### config.mk
export PLATFORM = asap7
export DESIGN_NAME = graph_loader
export DESIGN_NICKNAME = d
export VERILOG_FILES = /design/src/rtl/graph_loader.sv
export SDC_FILE = /design/constraint.sdc
export NUM_CORES = 1
export LEC_CHECK = 0
export BUFFER_PORTS_ARGS = -buffer_cell BUFx2_ASAP7_75t_R
export CORE_MARGIN = 1.5
export CORE_UTILIZATION = 35
export CORNER = TC
export CTS_BUF_LIST = BUFx2_ASAP7_75t_R
export CTS_CLUSTER_DIAMETER = 15
export DETAILED_ROUTE_END_ITERATION = 7
export HOLD_SLACK_MARGIN = 15.0
export PLACE_DENSITY = 0.53
export SETUP_SLACK_MARGIN = 15.0
export SYNTH_ARGS = -nofsm -noshare
export SYNTH_HDL_FRONTEND = slang
export SYNTH_SLANG_ARGS = --single-unit
### constraint.sdc
# times in ps, capacitances in fF
create_clock -name clock -period 940 [get_ports clock]
set_input_delay 47 -clock clock [delete_from_list [all_inputs] [get_ports clock]]
set_output_delay 47 -clock clock [all_outputs]
set_load 0.5 [all_outputs]
### src/rtl/graph_loader.sv
// Loads the byte-serial Bellman-Ford problem image (N, src, N x N weights) into graph SRAM, 16 weights per word.
// Optional feature: define LOADER_CHECKSUM_EN to enable the 16-bit weight checksum on loadChecksum.
module graph_loader #(
  parameter int MAX_NODES = 32,
  parameter int IN_AW     = 10,
  parameter int G_AW      = 13
) (
  input  logic             clock,
  input  logic             reset,
  input  logic             start,
  input  logic [7:0]       inputSRAM_Data,
  output logic [IN_AW-1:0] inputSRAM_Addr,
  output logic [G_AW-1:0]  graphWrite_Addr,
  output logic [127:0]     graphWrite_Data,
  output logic             graph_WE,
  output logic [7:0]       numNodes,
  output logic [7:0]       srcNode,
  output logic             busy,
  output logic             done,
  output logic             error,
  output logic [15:0]      loadChecksum
);

  localparam int          WPR       = (MAX_NODES + 15) / 16;
  localparam logic [8:0]  MAX_N     = 9'(MAX_NODES);
  localparam logic [16:0] IMG_SPACE = 17'(2 ** IN_AW);

  typedef enum logic [2:0] {
    S_IDLE, S_HDR, S_CHK, S_LOAD, S_DRAIN, S_DONE, S_ERR
  } state_t;

  state_t             state_q, state_d;
  logic               hdr_second_q, hdr_second_d;
  logic [IN_AW-1:0]   addr_q, addr_d;
  logic               rd_vld_q, rd_vld_d;
  logic [7:0]         row_q, row_d;
  logic [7:0]         col_q, col_d;
  logic [127:0]       pack_q, pack_d;
  logic               we_q, we_d;
  logic [G_AW-1:0]    waddr_q, waddr_d;
  logic [7:0]         n_q, n_d;
  logic [7:0]         src_q, src_d;
  logic               busy_q, busy_d;
  logic               done_q, done_d;
  logic               error_q, error_d;

  logic               accept;
  logic [15:0]        nn;
  logic [IN_AW-1:0]   last_addr;
  logic               hdr_bad;
  logic [3:0]         lane;
  logic               row_end;

  // Header checks work on the registered N/src so the N*N product starts from flops.
  always_comb begin
    accept    = (state_q == S_IDLE) && start;
    nn        = 16'(n_q) * 16'(n_q);
    last_addr = IN_AW'(nn + 16'd1);
    hdr_bad   = (n_q == 8'd0) || ({1'b0, n_q} > MAX_N) || (src_q >= n_q) ||
                (({1'b0, nn} + 17'd2) > IMG_SPACE);
    lane      = col_q[3:0];
    row_end   = (col_q == (n_q - 8'd1));
  end

  always_comb begin
    // NOTE: every combinational output gets a default first, so no path can infer a latch.
    state_d      = state_q;
    hdr_second_d = hdr_second_q;
    addr_d       = addr_q;
    rd_vld_d     = 1'b0;
    row_d        = row_q;
    col_d        = col_q;
    pack_d       = pack_q;
    we_d         = 1'b0;
    waddr_d      = waddr_q;
    n_d          = n_q;
    src_d        = src_q;
    busy_d       = busy_q;
    done_d       = 1'b0;
    error_d      = error_q;

    // Byte on the bus belongs to (row_q, col_q); lane 0 starts a fresh word with unfilled lanes zero.
    if (rd_vld_q) begin
      if (lane == 4'd0) pack_d = '0;
      pack_d[{lane, 3'b000} +: 8] = inputSRAM_Data;
      if ((lane == 4'hF) || row_end) begin
        we_d    = 1'b1;
        waddr_d = G_AW'(row_q) * G_AW'(WPR) + G_AW'(col_q[7:4]);
      end
      if (row_end) begin
        col_d = '0;
        row_d = row_q + 8'd1;
      end else begin
        col_d = col_q + 8'd1;
      end
    end

    case (state_q)
      S_IDLE: begin
        addr_d = '0;
        if (start) begin
          state_d      = S_HDR;
          addr_d       = IN_AW'(1);
          busy_d       = 1'b1;
          error_d      = 1'b0;
          hdr_second_d = 1'b0;
          row_d        = '0;
          col_d        = '0;
        end
      end
      S_HDR: begin
        if (!hdr_second_q) begin
          n_d          = inputSRAM_Data;
          hdr_second_d = 1'b1;
          addr_d       = addr_q + IN_AW'(1);
        end else begin
          src_d   = inputSRAM_Data;
          state_d = S_CHK;
        end
      end
      S_CHK: begin
        if (hdr_bad) begin
          state_d = S_ERR;
          addr_d  = '0;
        end else begin
          state_d = S_LOAD;
        end
      end
      S_LOAD: begin
        rd_vld_d = 1'b1;
        if (addr_q == last_addr) begin
          state_d = S_DRAIN;
          addr_d  = '0;
        end else begin
          addr_d = addr_q + IN_AW'(1);
        end
      end
      S_DRAIN: begin
        // Last byte has been packed and its word is on the write port this cycle.
        if (!rd_vld_q && we_q) state_d = S_DONE;
      end
      S_DONE: begin
        done_d  = 1'b1;
        busy_d  = 1'b0;
        state_d = S_IDLE;
      end
      S_ERR: begin
        done_d  = 1'b1;
        error_d = 1'b1;
        busy_d  = 1'b0;
        state_d = S_IDLE;
      end
      default: state_d = S_IDLE;
    endcase
  end

  always_ff @(posedge clock) begin
    // NOTE: sequential state uses non-blocking assignments only; the pack buffer is an ordinary register and is reset with the rest.
    if (!reset) begin
      state_q      <= S_IDLE;
      hdr_second_q <= 1'b0;
      addr_q       <= '0;
      rd_vld_q     <= 1'b0;
      row_q        <= '0;
      col_q        <= '0;
      pack_q       <= '0;
      we_q         <= 1'b0;
      waddr_q      <= '0;
      n_q          <= '0;
      src_q        <= '0;
      busy_q       <= 1'b0;
      done_q       <= 1'b0;
      error_q      <= 1'b0;
    end else begin
      state_q      <= state_d;
      hdr_second_q <= hdr_second_d;
      addr_q       <= addr_d;
      rd_vld_q     <= rd_vld_d;
      row_q        <= row_d;
      col_q        <= col_d;
      pack_q       <= pack_d;
      we_q         <= we_d;
      waddr_q      <= waddr_d;
      n_q          <= n_d;
      src_q        <= src_d;
      busy_q       <= busy_d;
      done_q       <= done_d;
      error_q      <= error_d;
    end
  end

`ifdef LOADER_CHECKSUM_EN
  logic [15:0] csum_q, csum_d;

  always_comb begin
    csum_d = csum_q;
    if (accept)        csum_d = '0;
    else if (rd_vld_q) csum_d = csum_q + 16'(inputSRAM_Data);
  end

  always_ff @(posedge clock) begin
    if (!reset) csum_q <= '0;
    else        csum_q <= csum_d;
  end

  assign loadChecksum = csum_q;
`else
  logic unused_accept;
  assign unused_accept = accept;
  assign loadChecksum  = 16'h0000;
`endif

  assign inputSRAM_Addr  = addr_q;
  assign graphWrite_Addr = waddr_q;
  assign graphWrite_Data = pack_q;
  assign graph_WE        = we_q;
  assign numNodes        = n_q;
  assign srcNode         = src_q;
  assign busy            = busy_q;
  assign done            = done_q;
  assign error           = error_q;

endmodule

==> impl_metrics.toml <==
[route]
postRouteAntennaNets = 0
first_pass_iters = 4
wl_per_cell_um = 2.54
vias = 10600
drcViolationCount = 0
wl_m4_um = 336
drt-m2-wl_mm = 1.52
m3WireLength_mm = 1.79
first_iter_violations = 314
viasPerCell = 7.09
wl_mm = 3.78

[floorplan]
rows = 74
initial_core_util = 0.357
core_area_um2 = 405
io_pins = 198
dieHeight_um = 23.3
die_x_um = 23.3
die_area_um2 = 543

[sta]
fin_tns_setup_ps = 0
finalHoldViolCount = 0
drv_slew = 0
relSlewSlack = 0.107
period_share = 0.820
grt_setup_unrepaired = "false"
skew_ps = 9.83
setup-violations-final = 0
tightest_slew_ps = 286
period_needed_ps = 770
fmax_mhz = 1300

[clock_tree]
htree_levels = 4
clk_latency_ps = 101
cts_resized = 0
cts_tree = "done"
numCtsBuffers = 17
clockBufferDepth = 2
clk_pin_slew_ps = 53
clockRootBuffer = "BUFx2"
cts.sinks = 189

[status]
status = "completed"

[logic_synthesis]
yosysSeqAreaShare = 0.382
yosysWarningCount = 1
ys.flop_type = "DFFHQNx1"
yosys-top-cells-count = "189 x DFFHQNx1, 189 x INVx1, 96 x AND2x2"
yosysTopAreaCell = "DFFHQNx1"
synthArstFlopShare = 0
syn_inst = 1182
syn_area_per_cell_um2 = 0.122
ys_ff_latch = 189
synth.area.top_cells = "DFFHQNx1 38%, AND2x2 5.8%, INVx1 5.7%"
yosysUniqueCellTypes = 44
netlist_area_um2 = 144
synth_top_area_frac = 0.382

[cells_and_area]
num_antenna_cells = 0
nNetsFinal = 1352
layout-drive-gt1-share = 0.380
area_delta_synth_final_pct = 11.4
finalNonFillerCells = 1490

[pwr]
leakage_uw = 0.161
max-vdd-ir-drop_v = 0.00160
power_density_nw_per_um2 = 4050
finalPower_uw = 652

[setup_path]
cp.depth = 15
timing.rr.start = "numNodes[2]"
crit-reg2reg-capture = "inputSRAM_Addr[6]"
regToRegSetupSlack_ps = 170
path_cells = "OR2x2 > INVx1 > FAx1 > FAx1 > INVx1 > FAx1 > FAx1 > FAx1 > XOR2x2 > XNOR2x2 > XNOR2x2 > XNOR2x2 > OA31x2 > OR3x2 > OA211x2"
critPathArrivalTime_ps = 868
crit_family = "adder cells"
critPathMaxFanout = 18
slowest_stage = "DFFHQNx1"
critPathLaunchType = "register"
crit_top_cell = "FAx1"
critical_path_class = "reg -> reg"
crit_path_start = "numNodes[2]"
crit_buf_inv = 2
critical_path.endpoint = "inputSRAM_Addr[6]"
end_kind = "register"
max_stage_delay_ps = 125
cp.required_ps = 1038
reg2regPathDepth = 15

[global_routing]
grt_usage = 0.0843
grt_max_degree = 114
grt_pass1_vias = 9458
grt_pass1_wl_mm = 5.60
overflow = 0

[worst_hold_path]
holdCritPathClass = "in -> reg"

[job]
cap_violations = 0

[placed_design]
dpl.cell_count = 1431
routabilityCongestion = 0.551
portBuffers = 178
dpl.hpwl_mm = 2.58
==> how the worst min path moves through the flow <==
stage / from / endpoint / cells past startpoint
after detailed placement: graphWrite_Data[13] / graphWrite_Data[13] / 2
after floorplan: start / inputSRAM_Addr[0] / 2
after CTS: inputSRAM_Data[2] / srcNode[2] / 3
after global routing: inputSRAM_Data[7] / srcNode[7] / 3
final: start / error / 6
after global placement: graphWrite_Data[15] / graphWrite_Data[15] / 2
==> cell type report <==
type / instances / area (um^2)
Timing Repair Buffer: 209 / 15.4
Tie cell: 19 / 0.831
Clock inverter: 14 / 2.13
Clock buffer: 18 / 1.31
Multi-Input combinational cell: 701 / 73.2
Sequential cell: 189 / 55.1
Fill cell: 2074 / 244
Inverter: 192 / 8.44
Tap cell: 148 / 4.32
==> flip-flops by register name (all words and copies together), names as in the netlist <==
signal	count
rd_vld_q	1
graphWrite_Addr	10
col_q	8
error	1
row_q	8
graph_WE	1
hdr_second_q	1
srcNode	8
state_q	3
numNodes	8
busy	1
done	1
inputSRAM_Addr	10
graphWrite_Data	128
==> what timing repair did <==
item	in CTS	in global routing
hold endpoints to repair	158	15
hold buffers	22	5
setup buffers	0	0
==> tightest hold or removal path, cell delays in order <==
cell	delay (ps)
BUFx2	13
BUFx2	16
BUFx2	21
AND3x1	27
OAI21x1	10
AND3x1	16
==> report_power, final <==
part | leakage, uW | switching (uW) | internal (uW)
combinational | 0.116 | 126 | 113
sequential | 0.0414 | 26.5 | 258
clock | 0.00321 | 97.5 | 30.2
total | 0.161 | 250 | 401
==> per-layer routing <==
| layer | up-vias | global-route usage | share of wire |
|---|---|---|---|
| M7 | - | 0 | 0 |
| M6 | 0 | 0 | 0 |
| M5 | 0 | 0.0238 | 0.037 |
| M4 | 139 | 0.0356 | 0.089 |
| M3 | 568 | 0.162 | 0.47 |
| M2 | 5774 | 0.191 | 0.40 |
| M1 | 4083 | - | - |
==> layout by cell type (no fill, tap or decap), types with 2 or more instances in the layout <==
| cell | n |
|---|---|
| AO31x2 | 2 |
| AO22x1 | 20 |
| XNOR2x2 | 23 |
| BUFx2 | 222 |
| INVx8 | 3 |
| OR5x1 | 4 |
| INVx1 | 189 |
| XNOR2x1 | 3 |
| FAx1 | 12 |
| OR4x1 | 7 |
| INVx6 | 3 |
| AO221x1 | 6 |
| OA211x2 | 32 |
| XOR2x2 | 21 |
| DFFHQNx1 | 189 |
| NOR2x1 | 77 |
| CKINVDCx5p33 | 2 |
| OA31x2 | 2 |
| NAND2x1 | 49 |
| AOI22x1 | 2 |
| AND5x2 | 2 |
| OR3x1 | 35 |
| TIELOx1 | 19 |
| MAJx2 | 4 |
| AND2x2 | 96 |
| OA21x2 | 54 |
| OAI21x1 | 9 |
| AOI21x1 | 10 |
| AO32x1 | 33 |
| OR2x2 | 24 |
| AND3x1 | 89 |
| AO21x1 | 60 |
| AND4x1 | 12 |
| INVx2 | 5 |
| NOR3x1 | 2 |
| BUFx3 | 4 |
| AOI211x1 | 3 |
==> cells by family (layout without fill, tap and decap cells) <==
kind of cell	Yosys count	count (layout)	share of synthesized area
other cells	1	19	0.000303
simple gates	401	401	0.251
flops	189	189	0.382
xor+xnor	47	47	0.0525
buf+inv	291	433	0.110
fa+ha+maj	16	16	0.0206
compound gates	237	237	0.184
==> per-stage QoR <==
step / hold slack [ps] / instance area (um^2) / util / setup WS, ps
5_1_grt: 15.2 / 161 / 0.397 / 139
4_1_cts: 15.5 / 160 / 0.396 / 173
3_3_place_gp: 65.4 / 155 / 0.384 / 184
6_report: 30.2 / 161 / 0.397 / 170
2_1_floorplan: 61.1 / 145 / - / 214
3_5_place_dp: 64.7 / 155 / 0.384 / 181
(Power assumes the default switching activity.)
